==> config.mk <==
export PLATFORM = ihp-sg13g2
export DESIGN_NAME = bcd_scan_counter
export DESIGN_NICKNAME = d
export VERILOG_FILES = /design/src/rtl/bcd_scan_counter.sv
export SDC_FILE = /design/constraint.sdc
export NUM_CORES = 1
export LEC_CHECK = 0
export BUFFER_PORTS_ARGS = -buffer_cell sg13g2_buf_2
export CORE_MARGIN = 25
export CORE_UTILIZATION = 53
export DETAILED_ROUTE_END_ITERATION = 10
export PLACE_DENSITY = 0.8
export SYNTH_ARGS = -nofsm -noshare
export SYNTH_HDL_FRONTEND = slang
export SYNTH_SLANG_ARGS = --single-unit
==> constraint.sdc <==
create_clock -name clk -period 1.2 [get_ports clk]
set_input_delay 0.06 -clock clk [delete_from_list [all_inputs] [get_ports clk]]
set_output_delay 0.06 -clock clk [all_outputs]
set_load 0.02 [all_outputs]
==> src/rtl/bcd_scan_counter.sv <==
// Multi-digit BCD up/down counter with a time-multiplexed digit scanner.
// The scanner presents one registered digit plus a one-hot select per scan slot.
module bcd_scan_counter #(
    parameter int DIGITS   = 4,
    parameter int SCAN_DIV = 1000
) (
    input  logic                  clk,
    input  logic                  rst,
    input  logic                  inc,
    input  logic                  dec,
    input  logic                  clr,
    output logic [4*DIGITS-1:0]   value,
    output logic                  carry,
    output logic                  borrow,
    output logic [3:0]            digit,
    output logic [DIGITS-1:0]     sel
);

    localparam int IDX_W = (DIGITS > 1) ? $clog2(DIGITS) : 1;
    localparam int DIV_W = (SCAN_DIV > 1) ? $clog2(SCAN_DIV) : 1;
    localparam logic [IDX_W-1:0] IDX_LAST = IDX_W'(DIGITS - 1);
    localparam logic [DIV_W-1:0] DIV_LAST = DIV_W'(SCAN_DIV - 1);

    // Result is {wrap, next_value}; wrap set only when every digit rolled over.
    function automatic logic [4*DIGITS:0] bcd_up(input logic [4*DIGITS-1:0] v);
        logic [4*DIGITS-1:0] r;
        logic                c;
        r = v;
        c = 1'b1;
        for (int i = 0; i < DIGITS; i++) begin
            if (c) begin
                if (v[4*i +: 4] == 4'd9) begin
                    r[4*i +: 4] = 4'd0;
                end else begin
                    r[4*i +: 4] = v[4*i +: 4] + 4'd1;
                    c = 1'b0;
                end
            end
        end
        return {c, r};
    endfunction

    function automatic logic [4*DIGITS:0] bcd_down(input logic [4*DIGITS-1:0] v);
        logic [4*DIGITS-1:0] r;
        logic                b;
        r = v;
        b = 1'b1;
        for (int i = 0; i < DIGITS; i++) begin
            if (b) begin
                if (v[4*i +: 4] == 4'd0) begin
                    r[4*i +: 4] = 4'd9;
                end else begin
                    r[4*i +: 4] = v[4*i +: 4] - 4'd1;
                    b = 1'b0;
                end
            end
        end
        return {b, r};
    endfunction

    logic [4*DIGITS:0]  up_res;
    logic [4*DIGITS:0]  dn_res;
    logic [IDX_W-1:0]   idx;
    logic [DIV_W-1:0]   div;
    logic [3:0]         cur_nib;
    logic [DIGITS-1:0]  cur_sel;

    assign up_res = bcd_up(value);
    assign dn_res = bcd_down(value);

    // Count stage: clear beats inc/dec, and simultaneous inc+dec holds.
    always_ff @(posedge clk or posedge rst) begin
        if (rst) begin
            value  <= '0;
            carry  <= 1'b0;
            borrow <= 1'b0;
        end else begin
            carry  <= 1'b0;
            borrow <= 1'b0;
            if (clr) begin
                value <= '0;
            end else if (inc && !dec) begin
                value <= up_res[4*DIGITS-1:0];
                carry <= up_res[4*DIGITS];
            end else if (dec && !inc) begin
                value  <= dn_res[4*DIGITS-1:0];
                borrow <= dn_res[4*DIGITS];
            end
        end
    end

    always_comb begin
        cur_nib = 4'd0;
        cur_sel = '0;
        for (int i = 0; i < DIGITS; i++) begin
            if (idx == IDX_W'(i)) begin
                cur_nib    = value[4*i +: 4];
                cur_sel[i] = 1'b1;
            end
        end
    end

    // Scan stage: sel and digit both come from pre-edge idx/value, keeping them aligned.
    always_ff @(posedge clk or posedge rst) begin
        if (rst) begin
            div   <= '0;
            idx   <= '0;
            sel   <= DIGITS'(1);
            digit <= 4'd0;
        end else begin
            sel   <= cur_sel;
            digit <= cur_nib;
            if (div == DIV_LAST) begin
                div <= '0;
                idx <= (idx == IDX_LAST) ? '0 : idx + 1'b1;
            end else begin
                div <= div + 1'b1;
            end
        end
    end

endmodule

==> ihp-sg13g2_excerpts/config.mk <==
# Some lines of ihp-sg13g2/config.mk
# A value set with ?= is a default, which the design's own settings replace.
export DONT_USE_CELLS += \
sg13g2_lgcp_1 \
sg13g2_sighold \
sg13g2_slgcp_1 \
sg13g2_dfrbp_2
export IO_PLACER_V ?= Metal2
export IO_PLACER_H ?= Metal3
export MIN_ROUTING_LAYER    ?= Metal2
export MAX_ROUTING_LAYER    ?= Metal5
==> ihp-sg13g2_excerpts/tech.lef <==
# Some lines of ihp-sg13g2/lef/sg13g2_tech.lef
LAYER Metal1
  TYPE ROUTING ;
  DIRECTION HORIZONTAL ;
  PITCH 0.42 ;
  WIDTH 0.16 ;
END Metal1
LAYER Metal2
  TYPE ROUTING ;
  DIRECTION VERTICAL ;
  PITCH 0.48 ;
  WIDTH 0.20 ;
END Metal2
LAYER Metal3
  TYPE ROUTING ;
  DIRECTION HORIZONTAL ;
  PITCH 0.42 ;
  WIDTH 0.20 ;
END Metal3
LAYER Metal4
  TYPE ROUTING ;
  DIRECTION VERTICAL ;
  PITCH 0.48 ;
  WIDTH 0.20 ;
END Metal4
LAYER Metal5
  TYPE ROUTING ;
  DIRECTION HORIZONTAL ;
  PITCH 0.42 ;
  WIDTH 0.20 ;
END Metal5
# Some lines of ihp-sg13g2/lef/sg13g2_stdcell.lef
SITE CoreSite
  CLASS CORE ;
  SIZE 0.48 BY 3.78 ;
END CoreSite
==> ihp-sg13g2_excerpts/setRC.tcl <==
# Some lines of ihp-sg13g2/setRC.tcl
# Resistance in kohm and capacitance in pF, per um of wire. Final timing uses extracted values instead.
set_layer_rc -layer Metal2 -resistance 2.53519E-03 -capacitance 1.69121E-04
set_layer_rc -layer Metal3 -resistance 1.54329E-03 -capacitance 1.82832E-04
set_layer_rc -layer Metal4 -resistance 6.31424E-04 -capacitance 1.66454E-04
set_layer_rc -layer Metal5 -resistance 6.84051E-04 -capacitance 8.57431E-05
set_wire_rc -signal -resistance 2.07259E-03 -capacitance 1.73072E-04
set_wire_rc -clock -resistance 2.48603E-03 -capacitance 1.44812E-04
==> ihp-sg13g2_excerpts/cells.lib <==
/* An excerpt, not the whole library; the values are those that the flow read. It holds, for a
   selection of cell families, the type with the most total area after synthesis of run 1. It also
   covers part of the worst setup path after layout of run 1. Delay tables are given for some arcs
   of that path, cut to the rows and columns near its slews and loads. Where several tables fit an
   arc's edges, the slowest sets its delay; tables that set no delay on this path are left out.
   Further tables are examples, with their first few index points only. Other cells, attributes and
   tables are omitted. */
/* ihp-sg13g2/lib/sg13g2_stdcell_typ_1p20V_25C.lib */
library (sg13g2_stdcell_typ_1p20V_25C) {
  delay_model : table_lookup;
  capacitive_load_unit (1,pf);
  leakage_power_unit : "1pW";
  time_unit : "1ns";
  voltage_unit : "1V";
  nom_temperature : 25;
  nom_voltage : 1.2;
  operating_conditions (sg13g2_stdcell_typ_1p20V_25C) {
    process : 1;
    temperature : 25;
    voltage : 1.2;
  }
  power_lut_template (POWER_7x7ds1) {
    variable_1 : input_transition_time;
    variable_2 : total_output_net_capacitance;
  }
  lu_table_template (TIMING_DELAY_7x7ds1) {
    variable_1 : input_net_transition;
    variable_2 : total_output_net_capacitance;
  }
  power_lut_template (passive_POWER_7x1ds1) {
    variable_1 : input_transition_time;
  }
  cell (sg13g2_a21oi_1) {
    area : 9.072;
    cell_leakage_power : 114.477;
    pin (Y) {
      direction : "output";
      function : "!((A1*A2)+B1)";
      max_capacitance : 0.3;
    }
    pin (A1) {
      direction : "input";
      capacitance : 0.00301392;
    }
    pin (A2) {
      direction : "input";
      capacitance : 0.00304949;
    }
    pin (B1) {
      direction : "input";
      capacitance : 0.00287829;
    }
  }
  cell (sg13g2_a221oi_1) {
    area : 14.5152;
    pin (Y) {
      direction : "output";
      function : "!((A1*A2)+(B1*B2)+C1)";
      max_capacitance : 0.3;
      timing () {
        related_pin : "A1";
        timing_sense : negative_unate;
        timing_type : combinational;
        when : "(A2 * B1 * !B2 * !C1)";
        cell_rise (TIMING_DELAY_7x7ds1) {
          index_1 ("0.0186, 0.0966, 0.174");
          index_2 ("0.001, 0.0234");
          values ( \
            "0.10679, 0.30735", \
            "0.135137, 0.3378", \
            "0.154811, 0.360753" \
          );
        }
      }
    }
    pin (A1) {
      direction : "input";
      capacitance : 0.00296655;
    }
    pin (A2) {
      direction : "input";
      capacitance : 0.00300247;
    }
    pin (B1) {
      direction : "input";
      capacitance : 0.00292453;
    }
    pin (B2) {
      direction : "input";
      capacitance : 0.00302059;
    }
    pin (C1) {
      direction : "input";
      capacitance : 0.0028559;
    }
  }
  cell (sg13g2_and4_1) {
    area : 14.5152;
    pin (X) {
      direction : "output";
      function : "(A*B*C*D)";
      max_capacitance : 0.3;
      timing () {
        related_pin : "A";
        timing_sense : positive_unate;
        timing_type : combinational;
        cell_rise (TIMING_DELAY_7x7ds1) {
          index_1 ("0.0186, 0.0966");
          index_2 ("0.001, 0.0234");
          values ( \
            "0.113783, 0.19665", \
            "0.14386, 0.227413" \
          );
        }
      }
    }
    pin (A) {
      direction : "input";
      capacitance : 0.00236977;
    }
    pin (B) {
      direction : "input";
      capacitance : 0.00249579;
    }
    pin (C) {
      direction : "input";
      capacitance : 0.00249119;
    }
    pin (D) {
      direction : "input";
      capacitance : 0.00249915;
    }
  }
  cell (sg13g2_dfrbpq_1) {
    area : 48.9888;
    cell_leakage_power : 510.516;
    pin (Q) {
      direction : "output";
      function : "IQ";
      max_capacitance : 0.3;
    }
    pin (CLK) {
      direction : "input";
      capacitance : 0.00276968;
      internal_power () {
        rise_power (passive_POWER_7x1ds1) {
          index_1 ("0.0186, 0.0966, 0.174");
          values ( \
            "0.0110468, 0.0106605, 0.0106869" \
          );
        }
      }
    }
    pin (D) {
      direction : "input";
      capacitance : 0.00141962;
    }
    pin (RESET_B) {
      direction : "input";
      capacitance : 0.00508666;
    }
    ff (IQ,IQN) {
      clear : "RESET_B'";
      clocked_on : "CLK";
      next_state : "D";
    }
  }
  cell (sg13g2_nor2_1) {
    area : 7.2576;
    cell_leakage_power : 82.9235;
    pin (Y) {
      direction : "output";
      function : "!(A+B)";
      max_capacitance : 0.3;
    }
    pin (A) {
      direction : "input";
      capacitance : 0.00304068;
    }
    pin (B) {
      direction : "input";
      capacitance : 0.00291906;
    }
  }
  cell (sg13g2_nor3_1) {
    area : 9.072;
    pin (Y) {
      direction : "output";
      function : "!(A+B+C)";
      max_capacitance : 0.3;
      timing () {
        related_pin : "C";
        timing_sense : negative_unate;
        timing_type : combinational;
        cell_fall (TIMING_DELAY_7x7ds1) {
          index_1 ("0.0186, 0.0966, 0.174");
          index_2 ("0.001, 0.0234, 0.039");
          values ( \
            "0.0238641, 0.073307, 0.106512", \
            "0.0474234, 0.119443, 0.155677", \
            "0.0598103, 0.153787, 0.196343" \
          );
        }
      }
    }
    pin (A) {
      direction : "input";
      capacitance : 0.00301098;
    }
    pin (B) {
      direction : "input";
      capacitance : 0.00302226;
    }
    pin (C) {
      direction : "input";
      capacitance : 0.00289876;
    }
  }
  cell (sg13g2_or4_1) {
    area : 14.5152;
    pin (X) {
      direction : "output";
      function : "(A+B+C+D)";
      max_capacitance : 0.3;
      timing () {
        related_pin : "B";
        timing_sense : positive_unate;
        timing_type : combinational;
        cell_fall (TIMING_DELAY_7x7ds1) {
          index_1 ("0.0186, 0.0966, 0.174");
          index_2 ("0.001, 0.0234");
          values ( \
            "0.181325, 0.268258", \
            "0.207851, 0.294941", \
            "0.227657, 0.315357" \
          );
        }
      }
    }
    pin (A) {
      direction : "input";
      capacitance : 0.00258785;
    }
    pin (B) {
      direction : "input";
      capacitance : 0.00249715;
    }
    pin (C) {
      direction : "input";
      capacitance : 0.00246439;
    }
    pin (D) {
      direction : "input";
      capacitance : 0.00238229;
    }
  }
  cell (sg13g2_xnor2_1) {
    area : 14.5152;
    cell_leakage_power : 194.767;
    pin (Y) {
      direction : "output";
      function : "!(A^B)";
      max_capacitance : 0.3;
      internal_power () {
        related_pin : "B";
        rise_power (POWER_7x7ds1) {
          index_1 ("0.0186, 0.0966");
          index_2 ("0.001, 0.0234");
          values ( \
            "0.00795466, 0.0079216", \
            "0.00761747, 0.00777512" \
          );
        }
      }
    }
    pin (A) {
      direction : "input";
      capacitance : 0.00562179;
    }
    pin (B) {
      direction : "input";
      capacitance : 0.00508831;
    }
  }
}
# The excerpt's cells in the synthesized netlist of run 1
# synth_cell_usage
cell_type	n	area_um2
dfrbpq_1	38	1861.6
xnor2_1	15	217.7
nor2_1	25	181.4
a21oi_1	17	154.2
nor3_1	14	127.0
a221oi_1	4	58.1
and4_1	3	43.5
or4_1	1	14.5
other types (25)	148	1543.9
all cells	265	4202.0

# Worst setup path after layout of run 1, arc by arc
# Loads are pin plus wire capacitance. Wire resistance can move a delay away from a plain table lookup.
# layout_launch
path_kind	reg2reg
launch_clock_arrival_ns	0.2200
# layout_path_arcs
cell_type	arc	edge_in_out	wire_delay_in_ns	input_transition_ns	load_cap_pF	cell_delay_ns	t_out_ns
dfrbpq_2	CLK->Q	rise->rise	0.0000	0.0394	0.0217	0.2098	0.4298
nand3_1	C->Y	rise->fall	0.0002	0.0561	0.0086	0.1161	0.5461
or4_1	B->X	fall->fall	0.0001	0.0944	0.0094	0.2397	0.7859
a221oi_1	A1->Y	fall->rise	0.0001	0.0608	0.0033	0.1432	0.9292
buf_2	A->X	rise->rise	0.0000	0.1154	0.0315	0.1468	1.0761
and4_1	A->X	rise->rise	0.0002	0.0751	0.0053	0.1514	1.2278
nor3_1	C->Y	rise->fall	0.0001	0.0466	0.0028	0.0370	1.2649
# layout_capture
t_arrival_ns	1.2649
required_ns	1.3040
setup_slack_ns	0.0391

==> metrics.md, run 1 <==
| Metric | Value |
|---|---|
| Number of global-route vias before repair | 1982 |
| Ys Warns | 1 |
| CP peak stage delay | approximately 0.24 ns |
| Top cells by area, synth | dfrbpq_1 (44%), xnor2_1 (5.2%), nor2_1 (4.3%), a21oi_1 (3.7%), mux4_1 (3.6%) |
| Power Dens Cells | about 600 mW/mm^2 |
| Area of the multi-input gates | 0.002067 sq mm |
| Largest area contributor in the netlist | dfrbpq_1 |
| H-Tree Level Count | 3 |
| Largest net degree at the start of global routing | 9 |
| Post-synth net total | 270 |
| N_taps | 0 |
| Synthesized area per cell | 15.86 sq um |
| Fraction of layout cells with a size suffix above 1 | ~15% |
| Fmax | 861.4 MHz |
| Status | finished clean |
| Lkg Pwr | 206.3 nW |
| Vias | 2013 |
| Crit path arrival time | between 1 and 1.5 ns |
| Die height | 139.0 um |
| Starting Density | 54.73% |
| Port Buffer Count | 30 |
| Hold Slack | 0.03090 ns |
| Total gr overflow | 0 |
| Hold Path End | value[3] |
| Main combinational cell family by area after synthesis | simple AND/OR/NAND/NOR gates |
| Worst hold path class | input pin to flip-flop |
| DR pass1 iterations | 4 |
| Register area share after synthesis | approximately 44% |
| Nets | around 330 |
| DR iter-0 viols | 160 |
| Final Setup Violations | 0 |
| Area Growth Syn to Fin | 13.04% |
| Max IR drop VDD | 5955 uV |
| Clock skew | 0.005502 ns |
| Reg-to-Reg End | value[14] |
| Slew @ Worst Pin | 0.2528 ns |
| Routed len/inst | 22.85 um |
| Fillers | just under 400 |
| Critical path cell sequence | nand3_1, or4_1, a221oi_1, buf_2, and4_1, nor3_1 |
| Final HPWL DP | 5891 um |
| WL final | 7471 um |
| Antenna Violating Nets Remaining | 0 |
| Fin crit share | 96.74% |
| Final count of pins violating max slew | 0 |
| # diodes | 0 |
| FF-to-FF setup slack | just under 0.04 ns |
| Max cap viols | 0 |
| Initial antenna violation count | 0 |
| Sink Count | 38 |
| Crit-path max FO | 7 |
| IO Pins | 31 |
| Worst-skew pair later-pin latency | 0.22 ns |
| Worst setup SP type | flip-flop |
| Count leader, synth | dfrbpq_1 |
| Max-fanout violation count | 0 |
| Min cycle time layout | 1.161 ns |
| Hold Startpoint | clr |
| Netlist cell types | 33 |
| RR Startpoint | value[3] |
| Chip Width | 139.0 um |
| RSZ-0062 raised after global routing | false |
| DRC | 0 |
| Final RePlAce weighted congestion | 0.5083 |
| CTS max path bufs | 2 |
| Total core area | 0.007679 sq mm |
| Kind of critical path | flip-flop to flip-flop |
| Slowest-stage cell, CP | or4_1 |
| Post-synthesis compound-gate area fraction | 9.410% |
| Routed vias/inst | 6.156 |
| CP Data Required Time | 1.30 ns |
| Relative slew slack | 89.92% |
| Synth Cell Area | 0.004202 sq mm |
| Simple-Gate Fraction of Synth Area | 27.20% |
| Total Neg Setup Slack | 0 ns |
| Final Hold Fails | 0 |
| Die area | 0.01933 sq mm |
| CP Capture Type | flip-flop |
| Post-synthesis mux area share | approximately 5.4% |
| Reg2reg path depth | 6 |
| Row count | 23 |
| Clock transition at path regs | 0.04 ns |
| Xor and xnor area share after synthesis | 6.909% |
| Top_reg_cell synth | dfrbpq_1 |
| Post-synth top cells | dfrbpq_1 (38), nor2_1 (25), a21oi_1 (17), buf_1 (17), xnor2_1 (15) |
| First-pass GRT wire length | about 12000 um |
| Number of synthesized register bits | 38 |
| Total Routing Usage GR | 5.426% |
| Root buffer selected by CTS | buf_4 |
| CTS tree | done |
| CTS buffer count | 9 |
| Hold path depth | 2 |
| Sequential cell area | 0.001865 sq mm |
| Synth top area share | between 40% and 50% |
| Post-Synthesis Cells | 265 |
| Fin util | 61.86% |
## kinds of logic (layout without fill, tap and decap cells)
logic type      after synthesis  in the layout
flops                        38             38
compound gates               39             39
xor+xnor                     20             20
mux                           8              8
simple gates                123            123
buf+inv                      37             99
## stage by stage
step	instance area, sq um	setup WS [ns]	std cells	total power [mW]
floorplan	4204	0.0006073	265	2.192
global placement	4581	0.07144	315	2.319
detailed placement	4581	-0.01892	315	2.334
CTS	4725	0.02615	326	2.890
global route	4750	0.001147	327	3.000
finish	4750	0.03914	327	2.877
## power by group
part,total (mW),internal [mW],switching [mW]
sequential,1.82,1.78,0.0387
clock,0.559,0.279,0.279
combinational,0.500,0.216,0.283
total,2.88,2.28,0.601
## cell usage in the layout (no fill, tap or decap), types with 5 or more instances in the layout
| cell | netlist | routed |
|---|---|---|
| nor3_1 | 14 | 14 |
| buf_1 | 17 | 43 |
| dfrbpq_1 | 38 | 36 |
| inv_1 | 12 | 14 |
| buf_4 | 2 | 9 |
| buf_2 | 5 | 33 |
| xor2_1 | 5 | 5 |
| o21ai_1 | 11 | 11 |
| nor2_1 | 25 | 25 |
| nand2b_1 | 13 | 13 |
| a21oi_1 | 17 | 17 |
| nor2b_1 | 7 | 7 |
| xnor2_1 | 15 | 15 |
| or2_1 | 6 | 6 |
| nand2_1 | 14 | 14 |
| nand3_1 | 14 | 14 |
## timing repair
| item | in CTS | in global routing |
|---|---|---|
| gates cloned | 0 | 0 |
| pin swaps | 0 | 1 |
| hold buffers | 0 | 0 |
| setup buffers | 0 | 1 |
| gates resized for setup | 1 | 5 |
| setup endpoints to repair | 1 | 16 |
## cell type report
| class | count | share of cell area [%] |
|---|---|---|
| clock buffers | 9 | 2.750 |
| clock inverters | 2 | 0.2292 |
| repair buffers | 76 | 12.87 |
| multi-input cells | 190 | 43.51 |
| inverters | 12 | 1.375 |
| flip-flops and latches | 38 | 39.27 |
## worst max-delay path by stage
stage | start | to | cells past startpoint
2_1_floorplan | value[9] | value[14] | 7
3_3_place_gp | value[3] | value[14] | 6
3_5_place_dp | value[3] | value[14] | 6
4_1_cts | value[3] | value[14] | 6
5_1_grt | value[3] | value[14] | 6
6_report | value[3] | value[14] | 6
## registers in the layout, indices dropped and copies added (netlist names)
signal	cells
div	10
digit	4
sel	4
borrow	1
idx	2
value	16
carry	1
## metal layers
layer / track usage, % / share of wire [%] / up-vias / routed length (um)
Metal2: 13.73 / 53 / 901 / 3937
Metal4: 0.1643 / 3.3 / 0 / 249
Metal3: 8.424 / 44 / 46 / 3284
Metal1: - / - / 1066 / -
Metal5: 0 / 0 / - / 0
## critical path: cells and delay by family, from the launching register on
kind | cells | cell delay, ns
AND/OR/NAND/NOR | 4 | 0.55
flip-flops | 1 | 0.21
buffers and inverters | 1 | 0.15
AO/OA/AOI/OAI | 1 | 0.14
No activity file was read; power rests on OpenSTA's default activity.
==> run 2: changes to the inputs <==
REMOVE_ABC_BUFFERS = 1   (was unset)
==> run 2 against run 1 <==
First-iteration DRC count increased by 13%. Total power rose by 0.89%. Sequential cell count did not move. Combinational power is 3% higher. Hold slack worse by 0.0061 ns. Fmax is 2.4% lower. Non-clock buffer count up 5. Die area stayed put. Critical path depth unchanged. Wire length up 5.4%. Global-route usage grew 0.13 points. Clock power is 1% higher.
==> metrics.md, run 2 (same netlist as run 1, synthesis figures left out) <==
| Metric | Value |
|---|---|
| Status | finished clean |
| Power Dens Cells | 604.9 mW/mm^2 (-0.14%) |
| Clock transition at path regs | 0.04 ns (about the same) |
| Post-Layout Cell Count | 332 (+1.5%) |
| CP Capture Type | flip-flop |
| Clock skew | 0.005904 ns (+0.0004023 ns) |
| DRC | 0 (unchanged) |
| Max-fanout violation count | 0 (unchanged) |
| N_taps | 0 (unchanged) |
| Metal3 WL | 3454 um (+5.2%) |
| Total Routing Usage GR | 5.555% (+0.13 points) |
| H-Tree Level Count | 3 (unchanged) |
| CTS max path bufs | 2 (unchanged) |
| Die height | 139.0 um (unchanged) |
| Max IR drop VDD | 3759 uV (-37%) |
| Post-place instance area | 0.004601 sq mm (+0.44%) |
| Area Growth Syn to Fin | 14.21% |
| Routed len/inst | 23.73 um (+3.8%) |
| Relative slew slack | 90.14% (+0.22 points) |
| CTS buffer count | 9 (unchanged) |
| Worst setup SP type | flip-flop |
| CP peak stage delay | 0.25 ns (about the same) |
| Largest Register | value |
| Fin crit share | 99.09% (+2.3 points) |
| Crit-path leading delay family | simple AND/OR/NAND/NOR gates |
| Fin util | 62.50% (+0.64 points) |
| Final Hold Fails | 0 (unchanged) |
| Largest net degree at the start of global routing | 9 (unchanged) |
| Wl on Metal2 | 3963 um (+0.66%) |
| IO Pins | 31 (unchanged) |
| Placed Instances | 317 (+0.63%) |
| Cts hold-fix bufs | 0 (unchanged) |
| Routed vias/inst | 6.322 (+2.7%) |
| Final count of pins violating max slew | 0 (unchanged) |
| First-pass GRT wire length | 12310 um (+0.83%) |
| Commonest non-fill, non-tap cell in the layout | buf_1 |
| Antenna Violating Nets Remaining | 0 (unchanged) |
| Flip-flop count of the largest register after layout | 16 (unchanged) |
| Hold Slack | 0.02480 ns (-0.006101 ns) |
| Port Buffer Count | 30 (unchanged) |
| WL final | 7877 um (+5.4%) |
| Die area | 0.01933 sq mm (unchanged) |
| Min cycle time layout | 1.189 ns (+0.02818 ns) |
| Crit-path max FO | 7 (unchanged) |
| Slowest-stage cell, CP | or4_1 |
| Sink Count | 38 (unchanged) |
| DR pass1 iterations | 4 (unchanged) |
| Initial antenna violation count | 0 (unchanged) |
| Worst hold path class | input pin to flip-flop |
| Critical path cell sequence | nand3b_1, or4_1, a221oi_1, buf_2, and4_1, nor3_1 |
| Starting Density | 54.73% (unchanged) |
| Number of global-route vias before repair | 1964 (-0.91%) |
| CTS tree | done |
| Worst-skew pair later-pin latency | 0.22 ns (about the same) |
| # diodes | 0 (unchanged) |
| Biggest regs | value (16), div (10) |
| Buf+Inv Stages, Crit Path | 1 (unchanged) |
| Root buffer selected by CTS | buf_4 |
| Most frequent cells in the layout | buf_1 (44), buf_2 (37), dfrbpq_1 (32) |
| Metal4 wire len | 459 um (+84%) |
| Crit path arrival time | 1.29 ns (+0.03 ns) |
| Nets | 337 (+1.5%) |
| Final RePlAce weighted congestion | 0.5153 (+1.4%) |
| Fraction of layout cells with a size suffix above 1 | 17.17% (+1.9 points) |
| Slew @ Worst Pin | 0.2472 ns (-0.005584 ns) |
| CP Data Required Time | 1.30 ns (about the same) |
| Chip Width | 139.0 um (unchanged) |
| Total core area | 0.007679 sq mm (unchanged) |
| DR iter-0 viols | 180 (+13%) |
| Max cap viols | 0 (unchanged) |
| Lkg Pwr | 203.4 nW (-1.4%) |
| Total gr overflow | 0 (unchanged) |
| Final Setup Violations | 0 (unchanged) |
| Row count | 23 (unchanged) |
| RSZ-0062 raised after global routing | true |
| Final HPWL DP | 5914 um (+0.38%) |
| Kind of critical path | flip-flop to flip-flop |
| Final Cell Area | 0.004799 sq mm (+1.0%) |
| Fmax | 841.0 MHz (-2.4%) |
| Vias | 2099 (+4.3%) |
-- run 2: cell type report --
type / instances / area (sq um)
sequential: 38 / 1872
inverter: 12 / 65.32
clock inverter: 2 / 10.89
clock buffer: 9 / 130.6
fill: 401 / 2879
timing repair buffer: 81 / 655.0
multi-input combinational: 190 / 2065
-- run 2: repair_timing --
action / CTS / global route
resized for setup: 1 / 9
setup endpoints to repair: 4 / 15
pin swaps: 1 / 7
setup buffers: 1 / 4
-- run 2: power breakdown --
group	switching [mW]	internal [mW]	total, mW
Sequential	0.0408	1.78	1.82
Clock	0.286	0.280	0.566
Combinational	0.292	0.220	0.513
-- run 2: routing by layer --
layer / vias to the layer above / GRT usage (%) / share of wire (%)
Metal1: 1075 / - / -
Metal2: 938 / 14.30 / 50
Metal3: 86 / 8.351 / 44
Metal4: 0 / 0.2817 / 5.8
Metal5: - / 0 / 0
-- run 2: through the flow --
step                setup WS [ns]  TNS [ns]  power (mW)
global route             -0.01894  -0.03650       3.020
detailed placement       -0.01996  -0.03018       2.339
global placement          0.05868         0       2.325
finish                    0.01095         0       2.903
CTS                     0.0008852         0       2.897
floorplan                 -0.2298   -0.7988       2.152
-- run 2: path summary, 6_finish.rpt --
check | start | endpoint | slack [ns] | cells past startpoint
max in group asynchronous | rst | value[1] | 0.65 | 4
worst min-delay path | clr | value[6] | 0.02 | 2
worst max register to register | value[4] | value[14] | 0.01 | 6
worst max-delay path | value[4] | value[14] | 0.01 | 6
min in group asynchronous | rst | value[11] | 0.09 | 2
worst min register to register | div[2] | div[2] | 0.28 | 1
==> run 3: changes to the inputs <==
SLEW_MARGIN = 30   (was unset)
clock period = 1 ns   (was 1.2 ns; I/O delays follow)
==> run 3 against run 2 <==
The run now ends with negative setup slack unresolved. Die area unchanged. Sequential cell count unchanged. Non-clock buffer count up 38. Critical path type unchanged. Critical endpoint unchanged.
==> metrics.md, run 3 (same netlist as run 1, synthesis figures left out) <==
| Metric | Value |
|---|---|
| Metal3 WL | 3447 um (-0.20%) |
| Fraction of layout cells with a size suffix above 1 | 23.24% (+6.1 points) |
| Root buffer selected by CTS | buf_4 |
| Final HPWL DP | 6428 um (+8.7%) |
| First-pass GRT wire length | 13150 um (+6.8%) |
| CTS tree | done |
| Die height | 139.0 um (unchanged) |
| CTS buffer count | 9 (unchanged) |
| N_taps | 0 (unchanged) |
| Routed vias/inst | 5.897 (-6.7%) |
| Final Cell Area | 0.005224 sq mm (+8.8%) |
| Hold path depth | 2 (unchanged) |
| Min cycle time layout | 1.178 ns (-0.01106 ns) |
| CP peak stage delay | 0.23 ns (-0.02 ns) |
| Total gr overflow | 0 (unchanged) |
| CTS max path bufs | 2 (unchanged) |
| Row count | 23 (unchanged) |
| RSZ-0062 raised after global routing | true |
| Pint | 2.798 mW (+22%) |
| Clock skew | 0.006414 ns (+0.0005095 ns) |
| Biggest regs | value (16), div (10) |
| Routed len/inst | 22.65 um (-4.5%) |
| Clk pwr share | 18.9% (-0.6 points) |
| Final RePlAce weighted congestion | 0.5183 (+0.58%) |
| Largest Register | value |
| Max-fanout violation count | 0 (unchanged) |
| Failing checks | negative setup slack |
| Reg power frac | 61.2% (-1.7 points) |
| Total Routing Usage GR | 5.940% (+0.39 points) |
| Reg2reg path depth | 6 (unchanged) |
| # diodes | 0 (unchanged) |
| DR iter-0 viols | 180 (unchanged) |
| Max IR drop VDD | 7213 uV (+92%) |
| H-Tree Level Count | 3 (unchanged) |
| Vias | 2182 (+4.0%) |
| Flip-flop count of the largest register after layout | 16 (unchanged) |
| CP Data Required Time | 1.11 ns (-0.19 ns) |
| Number of global-route vias before repair | 2137 (+8.8%) |
| Chip Width | 139.0 um (unchanged) |
| WL final | 8382 um (+6.4%) |
| Switch Pwr | 773.6 uW (+25%) |
| Power Dens Cells | 683.7 mW/mm^2 (+13%) |
| Slew @ Worst Pin | 0.2553 ns (+0.008087 ns) |
| Post-place instance area | 0.004886 sq mm (+6.2%) |
| Largest net degree at the start of global routing | 9 (unchanged) |
| Initial antenna violation count | 0 (unchanged) |
| CP Capture Type | flip-flop |
| Die area | 0.01933 sq mm (unchanged) |
| Total Neg Setup Slack | -1.420 ns (-1.420 ns) |
| Worst setup SP type | flip-flop |
| Final count of pins violating max slew | 0 (unchanged) |
| Clock transition at path regs | 0.04 ns (about the same) |
| Fin util | 68.03% (+5.5 points) |
| Slowest-stage cell, CP | or4_1 |
| Max cap viols | 0 (unchanged) |
| DR pass1 iterations | 4 (unchanged) |
| Status | finished with violations |
| Crit-path max FO | 7 (unchanged) |
| IO Pins | 31 (unchanged) |
| Critical path cell sequence | nand3b_1, or4_1, a221oi_1, buf_2, and4_1, nor3_1 |
| Final Hold Fails | 0 (unchanged) |
| Most frequent cells in the layout | buf_1 (69), buf_2 (45), dfrbpq_1 (30) |
| Nets | 375 (+11%) |
| Sink Count | 38 (unchanged) |
| Power after layout | 3.572 mW (+23%) |
| Fin crit share | 117.8% (+19 points) |
| Switching share of power | 21.66% (+0.35 points) |
| Worst hold path class | input pin to flip-flop |
| Logic gate share of total power | 19.9% (+2.2 points) |
| Area Growth Syn to Fin | 24.31% |
| Cts hold-fix bufs | 0 (unchanged) |
| Wl on Metal2 | 4534 um (+14%) |
| Hold Slack | 0.02055 ns (-0.004248 ns) |
| Antenna Violating Nets Remaining | 0 (unchanged) |
| Relative slew slack | 89.82% (-0.32 points) |
| Crit path arrival time | 1.28 ns (about the same) |
| Port Buffer Count | 30 (unchanged) |
| Total core area | 0.007679 sq mm (unchanged) |
| Fmax | 848.9 MHz (+0.94%) |
| Starting Density | 54.73% (unchanged) |
| Final Setup Violations | 19 (+19) |
| Commonest non-fill, non-tap cell in the layout | buf_1 |
| Kind of critical path | flip-flop to flip-flop |
| Metal4 wire len | 400 um (-13%) |
| Worst-skew pair later-pin latency | 0.22 ns (about the same) |
| Fin worst setup slack | -0.1780 ns (-0.1889 ns) |
| Lkg Pwr | 182.1 nW (-10%) |
| DRC | 0 (unchanged) |
run 3: cell type report:
type | instances | area (sq um)
inverters | 12 | 65.32
multi-input cells | 190 | 2132
clock buffers | 9 | 130.6
flip-flops and latches | 38 | 1876
clock inverters | 2 | 10.89
repair buffers | 119 | 1009
fillers | 388 | 2455
run 3: per-stage QoR:
stage               std cells  setup WS (ns)
floorplan                 240        -0.4298
finish                    370        -0.1780
global route              370        -0.2279
detailed placement        349        -0.1775
CTS                       364        -0.1565
global placement          349        -0.1065
run 3: critical path, delay by kind of cell (launching register included):
family / cells / cell delay, ns
flops: 1 / 0.19
simple gates: 4 / 0.55
compound gates: 1 / 0.17
buf+inv: 1 / 0.16
run 3: worst paths after layout:
check	to	slack [ns]	startpoint
max reg2reg	value[14]	-0.18	value[4]
min reg2reg	sel[1]	0.32	idx[1]
min in group asynchronous	value[8]	0.19	rst
max in group asynchronous	digit[3]	0.54	rst
min	value[6]	0.02	clr
max	value[14]	-0.18	value[4]
run 3: what timing repair did:
item	4_1_cts	5_1_grt
gates resized for setup	16	20
pin swaps	17	8
endpoints found under the setup margin	22	24
setup buffers	6	6
run 3: power by group through the flow:
stage                     clock [mW]  sequential [mW]  combinational [mW]
after detailed placement           0             2.20               0.654
after global placement             0             2.20               0.639
after CTS                      0.691             2.18               0.675
final                          0.677             2.18               0.710
after global routing           0.740             2.19               0.783
after floorplan                    0             2.28               0.302
run 3: layer usage:
metal | up-vias | GRT usage, % | part of all wire, %
Metal1 | 1151 | - | -
Metal2 | 963 | 15.85 | 54
Metal3 | 68 | 8.606 | 41
Metal4 | 0 | 0.1643 | 4.8
Metal5 | - | 0 | 0
